[src/rtl/time_ascii_reporter.sv]
// rtl/time_ascii_reporter.sv - formats a 24-bit time snapshot as "HH:MM:SS.CC" (+ CR LF) into a TX FIFO
// Snapshot is taken on acceptance; bytes stream out one per non-full cycle.
module time_ascii_reporter #(
  parameter bit SEND_CRLF = 1'b1
) (
  input  logic        clk,
  input  logic        reset,
  input  logic        i_send,
  input  logic [23:0] i_time,
  input  logic        i_full,
  output logic        o_push,
  output logic [7:0]  o_push_data,
  output logic        o_busy
);

  typedef enum logic {IDLE, SEND} state_t;

  localparam logic [3:0] LAST = SEND_CRLF ? 4'd12 : 4'd10;

  state_t      state, state_n;
  logic [3:0]  idx, idx_n;
  logic [23:0] snap;
  logic        busy;
  logic        load;
  logic [15:0] hh, mm, ss, cc;
  logic [7:0]  ch;

  // Repeated subtraction of ten; values of 100 and above saturate to "99".
  function automatic logic [15:0] two_digits(input logic [6:0] v);
    logic [3:0] t;
    logic [6:0] r;
    if (v >= 7'd100) return {8'h39, 8'h39};
    t = 4'd0;
    r = v;
    for (int k = 0; k < 9; k++) begin
      if (r >= 7'd10) begin
        r = r - 7'd10;
        t = t + 4'd1;
      end
    end
    return {8'h30 + {4'b0000, t}, 8'h30 + {1'b0, r}};
  endfunction

  assign hh = two_digits({2'b00, snap[23:19]});
  assign mm = two_digits({1'b0, snap[18:13]});
  assign ss = two_digits({1'b0, snap[12:7]});
  assign cc = two_digits(snap[6:0]);

  always_comb begin
    ch = 8'h00;
    case (idx)
      4'd0:  ch = hh[15:8];
      4'd1:  ch = hh[7:0];
      4'd2:  ch = 8'h3A;
      4'd3:  ch = mm[15:8];
      4'd4:  ch = mm[7:0];
      4'd5:  ch = 8'h3A;
      4'd6:  ch = ss[15:8];
      4'd7:  ch = ss[7:0];
      4'd8:  ch = 8'h2E;
      4'd9:  ch = cc[15:8];
      4'd10: ch = cc[7:0];
      4'd11: ch = 8'h0D;
      4'd12: ch = 8'h0A;
      default: ch = 8'h00;
    endcase
  end

  always_comb begin
    state_n     = state;
    idx_n       = idx;
    load        = 1'b0;
    o_push      = 1'b0;
    o_push_data = 8'h00;
    case (state)
      IDLE: begin
        if (i_send) begin
          state_n = SEND;
          idx_n   = 4'd0;
          load    = 1'b1;
        end
      end
      SEND: begin
        o_push      = ~i_full;
        o_push_data = ch;
        if (!i_full) begin
          if (idx == LAST) state_n = IDLE;
          else             idx_n   = idx + 4'd1;
        end
      end
      default: state_n = IDLE;
    endcase
  end

  always_ff @(posedge clk or posedge reset) begin
    if (reset) begin
      state <= IDLE;
      idx   <= 4'd0;
      snap  <= 24'd0;
      busy  <= 1'b0;
    end else begin
      state <= state_n;
      idx   <= idx_n;
      if (load) snap <= i_time;
      busy  <= (state_n == SEND);
    end
  end

  assign o_busy = busy;

endmodule
[config.mk]
export PLATFORM = asap7
export DESIGN_NAME = time_ascii_reporter
export DESIGN_NICKNAME = d
export VERILOG_FILES = /design/src/rtl/time_ascii_reporter.sv
export SDC_FILE = /design/constraint.sdc
export NUM_CORES = 1
export LEC_CHECK = 0
export ABC_CLOCK_PERIOD_IN_PS = 440
export BUFFER_PORTS_ARGS = -buffer_cell BUFx4_ASAP7_75t_R
export CAP_MARGIN = 30
export CORE_MARGIN = 1.5
export CORE_UTILIZATION = 61
export CORNER = BC
export DETAILED_ROUTE_END_ITERATION = 6
export GPL_TIMING_DRIVEN = 0
export PLACE_DENSITY = 0.93
export SLEW_MARGIN = 30
export SYNTH_ARGS = -nofsm -noshare
export SYNTH_HDL_FRONTEND = slang
export SYNTH_SLANG_ARGS = --single-unit
export TNS_END_PERCENT = 20
[constraint.sdc]
# times in ps, capacitances in fF
create_clock -name clk -period 440 [get_ports clk]
set_input_delay 22 -clock clk [delete_from_list [all_inputs] [get_ports clk]]
set_output_delay 22 -clock clk [all_outputs]
set_load 5 [all_outputs]
### Word-level counts from Yosys, hierarchy flattened

Index checks and enable logic that the tools add are counted.

* register bits after elaboration: 29
* bits in latches: 0
* bits in writable memories: 0
* bits in read-only memories: 0
* bits of input ports: 28
* output and inout bits: 10
* logic and storage cells: 242
* memories: 0

* add/subtract/negate cells: 77
* multiply operators: 0
* div/mod/pow operators: 0
* $lt $le $gt $ge: 37
* eq/ne operators: 15
* shift operators: 0
* multiplexer cells: 105
* bitwise operators: 2
* reduce and logical (&&, ||, !) cells: 3

Operator list (number)
* 7-bit two-way mux: 45
* 7-bit by 4-bit greater-or-equal comparator with 1-bit output (second input constant): 33
* 7-bit by 4-bit subtractor with 7-bit output (second input constant): 33
* 4-bit two-way mux: 44
* 4-bit by 1-bit adder with 4-bit output (second input constant): 33
* 8-bit one-hot mux with 12 select lines: 1
* 6-bit by 7-bit adder with 8-bit output (first input constant): 4
* 16-bit two-way mux: 2
* 6-bit by 4-bit adder with 7-bit output (first input constant): 4
* 4-bit equality test (second input constant): 5
* 4-bit by 3-bit equality test with 1-bit output (second input constant): 4
* 6-bit by 4-bit subtractor with 7-bit output (second input constant): 2
* 6-bit by 4-bit greater-or-equal comparator with 1-bit output (second input constant): 2
* 1-bit two-way mux: 10
* 4-bit by 2-bit equality test with 1-bit output (second input constant): 2
* 8-bit two-way mux: 1
* 4-bit one-hot mux with 2 select lines: 1
* 7-bit greater-or-equal comparator (second input constant): 1
* 2-bit inequality test (second input constant): 3
* 5-bit by 4-bit subtractor with 6-bit output (second input constant): 1
* 5-bit by 4-bit greater-or-equal comparator with 1-bit output (second input constant): 1
* 4-bit by 1-bit equality test with 1-bit output (second input constant): 1
* 4-bit zero test: 1
* 3-bit AND reduction: 1
* 3 further kinds: 4

### Longest topological paths before layout

Gate-level depths: netlist (run 1).

* word-level depth: 31
* gate-level depth with buffers: 12
* depth with buffers taken out: 11

### Worst setup path before layout (run 1)

No wires, ideal clock.

* path kind: reg2out
* from: reg snap[17]
* to: out o_push_data[1]
* data arrival time: 358.1 ps
* required time: 418.0 ps
* slack: 59.9 ps
* stages on the path, launching flop included: 12
* path buffers: 1
* path through: DFFASRHQNx1 > BUFx2 > AO21x1 > AND2x2 > FAx1 > AND2x4 > OR4x1 > AND2x4 > OA211x2 > OR3x1 > OA211x2 > AO221x2

* cells in the longest elaborated chain, start to end: 21
* elaborated cells on any way between the ends: 48
* classes of those cells: add/sub: 19; order compare: 9; mux: 20

RTL lines
* start: declaration: RTL line 22 `logic [23:0] snap;`
* start signal: assignment: RTL line 104 `if (load) snap <= i_time;`
* 6-bit by 4-bit greater-or-equal comparator with 1-bit output / 6-bit by 4-bit subtractor with 7-bit output (equally long branches): RTL line 36, 37
* 7-bit two-way mux / 1-bit two-way mux (equally long branches): RTL line 36 `if (r >= 7'd10) begin`
* 7-bit by 4-bit subtractor with 7-bit output, or another cell as far along: RTL line 37 `r = r - 7'd10;`
* 7-bit two-way mux / 4-bit two-way mux (equally long branches): RTL line 36
* 7-bit by 4-bit subtractor with 7-bit output, or another cell as far along: RTL line 37
* 7-bit two-way mux / 4-bit two-way mux (equally long branches): RTL line 36
* 7-bit by 4-bit subtractor with 7-bit output, or another cell as far along: RTL line 37
* 7-bit two-way mux / 4-bit two-way mux (equally long branches): RTL line 36
* (+5 left out)
* 7-bit two-way mux / 4-bit two-way mux (equally long branches): RTL line 36
* 7-bit by 4-bit subtractor with 7-bit output, or another cell as far along: RTL line 37
* 7-bit two-way mux / 4-bit two-way mux (equally long branches): RTL line 36
* 7-bit by 4-bit subtractor with 7-bit output, or another cell as far along: RTL line 37
* 7-bit two-way mux / 4-bit two-way mux (equally long branches): RTL line 36
* 6-bit by 7-bit adder with 8-bit output / 6-bit by 4-bit adder with 7-bit output (equally long branches): RTL line 41 `return {8'h30 + {4'b0000, t}, 8'h30 + {1'b0, r}};`
* 8-bit one-hot mux with 12 select lines *: RTL line 51 `case (idx)`
* 8-bit two-way mux *: RTL line 75 `case (state)`
* end: declaration: RTL line 12 `output logic [7:0] o_push_data,`

Every way passes the cells marked *; elsewhere a longest branch is shown, timed or not.

### Final worst setup path (run 1)

Same ends and word-level chain as after synthesis.

==> results of run 1 <==
==> cell usage after synthesis, types with 3 or more instances <==
library cell,count
OAI21x1,14
AND2x2,21
AO21x1,33
BUFx2,28
BUFx3,3
AOI211x1,3
OR4x1,5
AO221x1,9
AND3x1,24
DFFASRHQNx1,29
OA211x2,14
AND4x1,6
NAND2x1,42
INVx1,39
AND5x1,3
OR3x1,33
FAx1,3
OA21x2,54
AO32x1,5
XNOR2x2,5
NOR2x1,13
AOI21x1,7
XOR2x2,6
OR2x2,5
==> layout by cell type, fill, tap and decap left out, drive strengths merged, types with 6 or more instances in the layout <==
cell | synthesis | final
AND2 | 23 | 23
AOI21 | 7 | 7
OR3 | 33 | 33
OA211 | 14 | 14
NAND2 | 42 | 42
AND3 | 24 | 24
INV | 39 | 41
AND4 | 6 | 6
NOR2 | 13 | 13
AO21 | 33 | 33
TIEHI | 1 | 29
OR2 | 6 | 6
AO221 | 10 | 10
DFFASRHQN | 29 | 29
XOR2 | 6 | 6
BUF | 33 | 94
OAI21 | 14 | 14
OA21 | 54 | 54
==> final cells by class <==
type                            count  area share (%)
Clock buffer                        6           0.936
Multi-Input combinational cell    321            57.9
Buffer                             33            4.48
Inverter                           39            2.96
Tap cell                           64            3.24
Timing Repair Buffer               55            8.78
Clock inverter                      2           0.278
Sequential cell                    29            19.1
Tie cell                           31            2.35
==> registers in the layout (all words and copies together), names as in the netlist <==
signal,cells
idx,4
o_busy,1
snap,24
==> logic make-up after synthesis <==
logic type	share of synthesized area (%)
flip-flops	22.6
AND/OR/NAND/NOR	29.5
adder cells (fa/ha/maj)	1.79
AO/OA/AOI/OAI	33.6
XOR/XNOR	3.62
other	0.179
buffers and inverters	8.76
==> stage by stage <==
stage | worst slack [ps] | instance area, µm² | power (µW) | std cells
after floorplan | 59.9 | 50.0 | 1330 | 453
after global placement | 28.3 | 55.4 | 1470 | 552
after detailed placement | 24.3 | 55.4 | 1480 | 552
after CTS | 15.0 | 56.5 | 1560 | 564
after global routing | 5.21 | 57.6 | 1630 | 580
final | 19.1 | 57.6 | 1570 | 580
==> power breakdown <==
part	internal (µW)	total [µW]	switching, µW	leakage, µW
Sequential	171	213	42.1	0.00357
Combinational	639	1290	655	0.0308
Clock	28.1	66.1	38.0	0.000484
Total	838	1570	735	0.0349
==> worst paths after layout <==
path	cells past startpoint	endpoint	from	slack (ps)
min	2	snap[12]	i_time[12]	2
max reg2reg	9	idx[3]	idx[1]	231
min reg2reg	2	snap[7]	snap[7]	50
min in group asynchronous	2	snap[10]	reset	32
max in group asynchronous	2	idx[1]	reset	383
max	13	o_push_data[1]	snap[17]	19
==> timing repair <==
item / 4_1_cts / 5_1_grt
hold endpoints to repair: 2 / 16
setup buffers: 2 / 0
resized for setup: 0 / 1
setup endpoints to repair: 3 / 1
hold buffers: 2 / 16
pin swaps: 1 / 0
==> routing by layer <==
metal	up-vias	routed length [µm]	global-route usage [%]
M7	-	0	0
M6	0	0	0
M5	0	24	1.92
M4	24	117	2.15
M3	276	506	17.2
M2	2177	363	20.4
M1	1639	-	-
==> summary.txt, run 1 <==
Delay-heaviest family, CP = simple AND/OR/NAND/NOR gates
Hold Fails Final Rpt = 0
Final Critical Period = 421 ps
Root Buffer = BUFx2
Max Slew Vio Count = 0
Syn avg cell area = 0.115 µm²
CP Launch Type = flop
CP Data Required Time = 418 ps
FF+latch area = 11.0 µm²
Slew @ Worst Pin = 174 ps
Cell Chain, Critical Path = BUFx3 > AO21x1 > AND2x2 > FAx1 > BUFx3 > AND2x4 > OR4x1 > AND2x4 > OA211x2 > OR3x1 > OA211x2 > AO221x2 > BUFx4
Total grt overflow = 0
Via count = 4116
Ant diodes = 0
Initial Util = 63.3%
WS Path Type = flop to output port
IO Count = 38
Die area = 143 µm²
Leak = 0.0349 µW
Post-detail-place hpwl = 772 µm
First drt pass iteration count = 4
RSZ-0062 raised after global routing = false
Total core area = 77.0 µm²
Final Setup Violations = 0
Synth Instances = 424
CP arrival = 399 ps
H-Tree Depth = 2
DR iter-0 viols = 109
Yosys reg bits = 29
Clk_skew = 2.76 ps
Routed len/inst = 1.74 µm
Final WL = 1010 µm
Vias per cell = 7.10
CP peak stage delay = 50 ps
CTS tree = built
Yosys warns = 1
Share of the synthesized area in the top cell type = 22.6%
Worst setup EP type = output port
RePlAce Congestion = 0.592
Worst hold slack = 1.75 ps
Layout Nets = 546
Max VDD drop = 10.6 mV
Vias in the first global route = 3753
Post-synth cell types = 41
Pwr dens = 27300 nW/µm²
Clock buffer depth = 2
Final core occ = 74.9%
Main area contributors after synthesis = DFFASRHQNx1 23%, OA21x2 11%, NAND2x1 7.5%
Multi-input combinational cell area = 33.4 µm²
First-pass GRT wire length = 1650 µm
Filler instances = 373
Synth area leader = DFFASRHQNx1
Crit-path max FO = 10
Clock insertion delay at the later pin of the skew report = 38 ps
Status = finished, final reports clean
Synth async-reset ratio = 100%
Buffers & Inverters on Critical Path = 3
DIE WIDTH = 11.9 µm
Share of layout cells above drive strength 1 = 40.9%
GRT Overall Usage = 8.58%
Highest clock rate = 2380 MHz
Max-cap violations = 0
Port bufs = 35
Slowest CP cell = DFFASRHQNx1
Worst-path clk slew = 22 ps
Worst slew margin = 45.8%
Row cnt = 32
Post-synthesis sequential area ratio = 22.6%
Area Growth Syn to Fin = 18.3%
Dominant synthesized flop cell = DFFASRHQNx1
Die Y = 11.9 µm
Hold/Removal Path Class = input pin to flop
Final ANT Viol Nets = 0
Inserted Clock Buffers = 5
Setup TNS = 0 ps
DRC violations left = 0
Largest net degree at the start of global routing = 30
Final worst path period share = 95.7%
Mapped Area = 48.7 µm²
Clk sink count = 29
Power figures use the tool's default switching activity.
==> run 2: changes to the inputs <==
==> constraint.sdc (replaced) <==
# times in ps, capacitances in fF
create_clock -name clk -period 440 [get_ports clk]
set_input_delay 88 -clock clk [delete_from_list [all_inputs] [get_ports clk]]
set_output_delay 88 -clock clk [all_outputs]
set_load 5 [all_outputs]
==> run 2 against run 1 <==
  * The flow now finishes with violations (negative setup slack)
  * Routed wire length grew 8.4%
  * Flip-flop and latch count is the same
  * Count of clock-buffer cells in the layout is the same
  * Sequential share of layout area shrank 0.32 points
  * Via count grew 6.4%
  * First-iteration DRC count grew 9.2%
  * Worst setup slack lost 25 ps
==> summary.txt, run 2 (same netlist as run 1, synthesis figures left out) <==
Die area = 143 µm² (unchanged)
Routed len/inst = 1.89 µm (was 1.74 µm)
Most common cell after layout, fill and taps aside = OA21x2 (unchanged)
Cell Chain, Critical Path = BUFx6f > AO21x1 > AND3x4 > FAx1 > BUFx3 > BUFx3 > OR4x1 > AND3x4 > AO22x2 > AO221x1 > AND5x1 > OA21x2 > BUFx6f (was BUFx3 > AO21x1 > AND2x2 > FAx1 > BUFx3 > AND2x4 > OR4x1 > AND2x4 > OA211x2 > OR3x1 > OA211x2 > AO221x2 > BUFx4)
Worst-path clk slew = 24 ps (was 22 ps)
Area Growth Syn to Fin = 20.3% (was 18.3%)
Clock insertion delay at the later pin of the skew report = 38 ps (about the same)
Total core area = 77.0 µm² (unchanged)
Hold buffer count at CTS = 0 (was 2)
Clk_skew = 2.76 ps (about the same)
Largest net degree at the start of global routing = 30 (unchanged)
Hold Path End = snap[7] (was snap[12])
Final instance area = 58.6 µm² (was 57.6 µm²)
Vias in the first global route = 3812 (was 3753)
Max Slew Vio Count = 0 (unchanged)
IO Count = 38 (unchanged)
Worst hold stages = 2 (unchanged)
Total grt overflow = 0 (unchanged)
Share of layout cells above drive strength 1 = 42.2% (was 40.9%)
Worst reg2reg path endpoint = idx[3] (unchanged)
CP Launch Type = flop (unchanged)
Area post-placement = 55.5 µm² (was 55.4 µm²)
Final worst path period share = 101% (was 95.7%)
Placed cells = 552 (unchanged)
CP Data Required Time = 352 ps (was 418 ps)
Hold Fails Final Rpt = 0 (unchanged)
Final Critical Period = 446 ps (was 421 ps)
Biggest register = snap (unchanged)
Root Buffer = BUFx2 (unchanged)
Layout Nets = 547 (was 546)
Final WL = 1100 µm (was 1010 µm)
Non-Filler Instances = 581 (was 580)
Commonest cells after routing, fill and taps aside = 54 x OA21x2, 42 x NAND2x1, 37 x INVx1 (was 54 x OA21x2, 50 x BUFx2, 42 x NAND2x1)
DIE WIDTH = 11.9 µm (unchanged)
Worst reg2reg setup slack = 230 ps (was 231 ps)
Max-cap violations = 0 (unchanged)
Filler instances = 370 (was 373)
Final ANT Viol Nets = 0 (unchanged)
Ant diodes = 0 (unchanged)
Status = finished with violations (was finished, final reports clean)
DR iter-0 viols = 119 (was 109)
DRC violations left = 0 (unchanged)
Die Y = 11.9 µm (unchanged)
CP arrival = 358 ps (was 399 ps)
Failing checks = negative setup slack
H-Tree Depth = 2 (unchanged)
RSZ-0062 raised after global routing = true (was false)
Worst setup EP type = output port (unchanged)
First drt pass iteration count = 4 (unchanged)
Port bufs = 35 (unchanged)
WS Path Type = flop to output port (unchanged)
Via count = 4380 (was 4116)
Row cnt = 32 (unchanged)
Largest register FFs = 24 (unchanged)
Slew @ Worst Pin = 183 ps (was 174 ps)
CP peak stage delay = 46 ps (was 50 ps)
Clock buffer depth = 2 (unchanged)
Final Setup Violations = 2 (was 0)
Inserted Clock Buffers = 5 (unchanged)
Reg-to-Reg Start = idx[1] (unchanged)
Initial Util = 63.3% (unchanged)
Post-detail-place hpwl = 790 µm (was 772 µm)
Highest clock rate = 2240 MHz (was 2380 MHz)
First-pass GRT wire length = 1740 µm (was 1650 µm)
CTS tree = built (unchanged)
Worst slew margin = 42.8% (was 45.8%)
GRT Overall Usage = 9.20% (was 8.58%)
Worst Reg-to-Reg Cells = 9 (unchanged)
Final worst slack = -5.71 ps (was 19.1 ps)
Vias per cell = 7.54 (was 7.10)
Hold Startpoint = snap[7] (was i_time[12])
RePlAce Congestion = 0.586 (was 0.592)
Hold/Removal Path Class = flop to flop (was input pin to flop)
Crit-path max FO = 7 (was 10)
Clk sink count = 29 (unchanged)
Slowest CP cell = DFFASRHQNx1 (unchanged)
## run 2: cell count changes in the layout (fill, tap and decap cells not counted), sizes merged
cell  delta
BUF      +1
## run 2: worst max path at each step
stage,end,cells past startpoint,startpoint
final,o_push_data[0],13,snap[15]
after global routing,o_push_data[1],13,snap[15]
after CTS,o_push_data[1],13,snap[17]
after detailed placement,o_push_data[1],12,snap[17]
after global placement,o_push_data[1],12,snap[17]
after floorplan,o_push_data[1],11,snap[17]
## run 2: timing repair
action | in CTS | in global routing
pin swaps | 9 | 4
gates resized for setup | 11 | 6
setup buffers | 20 | 3
endpoints found under the setup margin | 4 | 3
## run 2: layout make-up
cell class,count,area (µm²),area share (%)
clock inverters,2,0.160,0.273
multi-input cells,321,33.7,57.5
flip-flops and latches,29,11.0,18.7
repair buffers,58,5.83,9.95
inverters,39,1.74,2.96
tie cells,31,1.36,2.31
plain buffers,31,2.45,4.18
well taps,64,1.87,3.18
clock buffers,6,0.539,0.920
## run 2: layer usage
| layer | GRT usage, % | share of wire, % | wire length (µm) | up-vias |
|---|---|---|---|---|
| M1 | - | - | - | 1641 |
| M2 | 21.2 | 34 | 375 | 2320 |
| M3 | 19.1 | 51 | 554 | 376 |
| M4 | 2.40 | 12 | 135 | 37 |
| M5 | 1.83 | 2.6 | 28 | 4 |
| M6 | 0 | 0.091 | 1 | 2 |
| M7 | 0 | 0.091 | 1 | - |
## run 2: through the flow
stage	TNS (ps)	hold WS (ps)	setup WS (ps)	utilization [%]
5_1_grt	-48.9	51.7	-17.6	76.2
6_report	-10.9	49.4	-5.71	76.2
3_3_place_gp	-51.2	48.5	-27.0	72.1
4_1_cts	-3.57	49.5	-2.22	75.8
2_1_floorplan	0	46.1	2.30	-
3_5_place_dp	-79.8	48.7	-36.9	72.1
## run 2: critical path, delay by kind of cell, from the launching register on
| kind | cells | cell delay, ps |
|---|---|---|
| adder cells (fa/ha/maj) | 1 | 31 |
| flip-flops | 1 | 46 |
| buffers and inverters | 4 | 64 |
| AND/OR/NAND/NOR | 4 | 97 |
| AO/OA/AOI/OAI | 4 | 78 |
Power of run 2 is not shown: default switching activity piles up to over one toggle a cycle in this logic, so the estimate is an artifact.
==> run 3: changes to the inputs <==
- ABC_CLOCK_PERIOD_IN_PS: 440 -> 375
- CORE_ASPECT_RATIO: not set -> 0.5
- CORE_UTILIZATION: 61 -> 55
- PLACE_DENSITY: 0.93 -> 0.89
- clock period: 440 -> 375 ps (I/O delays scaled with it)
==> run 3 against run 2 <==
  * The run still ends with negative setup slack unresolved
  * First-iteration DRC count increased by 44%
  * Routed wire length is 1.7% lower
  * Cell area barely moved
  * Critical path depth is the same
  * Critical endpoint is now o_push_data[1]
  * Largest cell class unchanged
==> summary.txt, run 3 (same netlist as run 1, synthesis figures left out) <==
M2 Wirelength = 403 µm (was 375 µm)
Largest register FFs = 24 (unchanged)
CP peak stage delay = 48 ps (was 46 ps)
Crit path depth = 13 (unchanged)
Clock buffer depth = 2 (unchanged)
Buffers & Inverters on Critical Path = 4 (unchanged)
Hold/Removal Path Class = flop to flop (unchanged)
Die Y = 9.66 µm (was 11.9 µm)
Vias in the first global route = 3675 (was 3812)
Initial Util = 56.6% (was 63.3%)
Share of layout cells above drive strength 1 = 42.7% (was 42.2%)
Final core occ = 68.2% (was 76.2%)
Final Setup Violations = 4 (was 2)
Vias per cell = 7.49 (was 7.54)
Final ANT Viol Nets = 0 (unchanged)
Largest net degree at the start of global routing = 30 (unchanged)
Final worst slack = -60.6 ps (was -5.71 ps)
WL M4 = 119 µm (was 135 µm)
CP Data Required Time = 300 ps (was 352 ps)
Setup TNS = -197 ps (was -10.9 ps)
Worst slew margin = 42.7% (was 42.8%)
Root Buffer = BUFx4 (was BUFx2)
Final WL = 1080 µm (was 1100 µm)
Via count = 4257 (was 4380)
First-pass GRT wire length = 1690 µm (was 1740 µm)
Total grt overflow = 0 (unchanged)
Total core area = 86.1 µm² (was 77.0 µm²)
DRC violations left = 0 (unchanged)
Routed len/inst = 1.90 µm (was 1.89 µm)
Final worst path period share = 116%
Port bufs = 35 (unchanged)
WS Path Type = flop to output port (unchanged)
Die area = 158 µm² (was 143 µm²)
Worst hold slack = 50.4 ps (was 49.4 ps)
Worst reg2reg path endpoint = idx[3] (unchanged)
H-Tree Depth = 2 (unchanged)
IO Count = 38 (unchanged)
GRT Overall Usage = 8.12% (was 9.20%)
CTS tree = built (unchanged)
Delay-heaviest family, CP = simple AND/OR/NAND/NOR gates (unchanged)
Pwr dens = 33900 nW/µm²
Layout Nets = 551 (was 547)
Biggest register = snap (unchanged)
Clk sink count = 29 (unchanged)
Hold Fails Final Rpt = 0 (unchanged)
Ant diodes = 0 (unchanged)
Worst-path clk slew = 15 ps (was 24 ps)
Slew @ Worst Pin = 183 ps (about the same)
Worst reg2reg setup slack = 160 ps (was 230 ps)
Clk_skew = 1.92 ps (was 2.76 ps)
Final Critical Period = 436 ps
Commonest cells after routing, fill and taps aside = 54 x OA21x2, 41 x NAND2x1, 38 x INVx1 (was 54 x OA21x2, 42 x NAND2x1, 37 x INVx1)
RePlAce Congestion = 0.556 (was 0.586)
DR iter-0 viols = 171 (was 119)
CP Launch Point = snap[17] (was snap[15])
Worst Reg-to-Reg Cells = 9 (unchanged)
CP arrival = 361 ps (was 358 ps)
Cell Chain, Critical Path = BUFx6f > BUFx4f > AND3x4 > FAx1 > BUFx3 > AND2x4 > OR4x1 > AND2x4 > OA211x2 > OR3x1 > OA211x2 > AO221x2 > BUFx6f (was BUFx6f > AO21x1 > AND3x4 > FAx1 > BUFx3 > BUFx3 > OR4x1 > AND3x4 > AO22x2 > AO221x1 > AND5x1 > OA21x2 > BUFx6f)
Inserted Clock Buffers = 5 (unchanged)
Failing checks = negative setup slack (unchanged)
Most common cell after layout, fill and taps aside = OA21x2 (unchanged)
Highest clock rate = 2300 MHz
Crit-path max FO = 4 (was 7)
First drt pass iteration count = 4 (unchanged)
Worst hold stages = 2 (unchanged)
Max VDD drop = 6.51 mV
Row cnt = 24 (was 32)
Area Growth Syn to Fin = 20.4% (was 20.3%)
Slowest CP cell = DFFASRHQNx1 (unchanged)
Post-detail-place hpwl = 777 µm (was 790 µm)
Status = finished with violations (unchanged)
CP Launch Type = flop (unchanged)
Clock insertion delay at the later pin of the skew report = 40 ps (was 38 ps)
Max-cap violations = 0 (unchanged)
Max Slew Vio Count = 0 (unchanged)
CP Capture Point = o_push_data[1] (was o_push_data[0])
Reg-to-Reg Start = idx[1] (unchanged)
Worst setup EP type = output port (unchanged)
M3 WL = 531 µm (was 554 µm)
DIE WIDTH = 16.3 µm (was 11.9 µm)
Leak = 0.0368 µW
RSZ-0062 raised after global routing = true (unchanged)
==> run 3: cell types whose count changed in the layout (fill, tap and decap cells not counted), sizes merged <==
cell	before	now
INV	41	39
BUF	95	100
==> run 3: area by class of cell <==
type,instances,area (µm²)
tie cells,31,1.36
flip-flops and latches,29,11.0
well taps,48,1.40
multi-input cells,321,33.8
plain buffers,33,2.76
inverters,39,1.72
repair buffers,60,5.92
fillers,475,27.4
clock buffers,7,0.758
==> run 3: where the power goes <==
part / switching (µW) / internal (µW)
sequential: 47.7 / 202
clock: 39.9 / 47.1
combinational: 806 / 848
==> run 3: metal layers <==
layer | up-vias | global-route usage [%] | share of wire, %
M3 | 282 | 16.0 | 49
M2 | 2299 | 19.1 | 37
M4 | 28 | 2.35 | 11
M1 | 1648 | - | -
M6 | 0 | 0 | 0
M7 | - | 0 | 0
M5 | 0 | 1.67 | 2.0
==> run 3: worst min-delay path by stage <==
stage	startpoint	end
after floorplan	snap[13]	snap[13]
after global placement	snap[13]	snap[13]
after detailed placement	snap[13]	snap[13]
after CTS	snap[13]	snap[13]
after global routing	i_time[16]	snap[16]
final	snap[13]	snap[13]
==> run 3: worst register-to-register path: stages (launching register included) <==
cell and delay, ps:
DFFASRHQNx1 39, BUFx2 23, NAND2x1 15, OR3x1 27
NAND2x1 22, OR3x1 21, OR2x2 17, AO221x1 19
INVx1 9, AOI21x1 9
==> run 3: through the flow <==
| stage | setup slack [ps] | cell area [µm²] | instances | power [µW] |
|---|---|---|---|---|
| 6_report | -60.6 | 58.7 | 568 | 1990 |
| 5_1_grt | -69.1 | 58.7 | 568 | 2050 |
| 4_1_cts | -65.1 | 57.2 | 554 | 1920 |
| 3_5_place_dp | -73.8 | 55.1 | 536 | 1740 |
| 3_3_place_gp | -71.0 | 55.1 | 536 | 1730 |
| 2_1_floorplan | -42.7 | 50.1 | 453 | 1570 |
==> run 3: what timing repair did <==
action	in CTS	in global routing
pin swaps	9	9
setup buffers	11	14
gates resized for setup	14	7
setup endpoints to repair	4	4
hold buffers	0	0
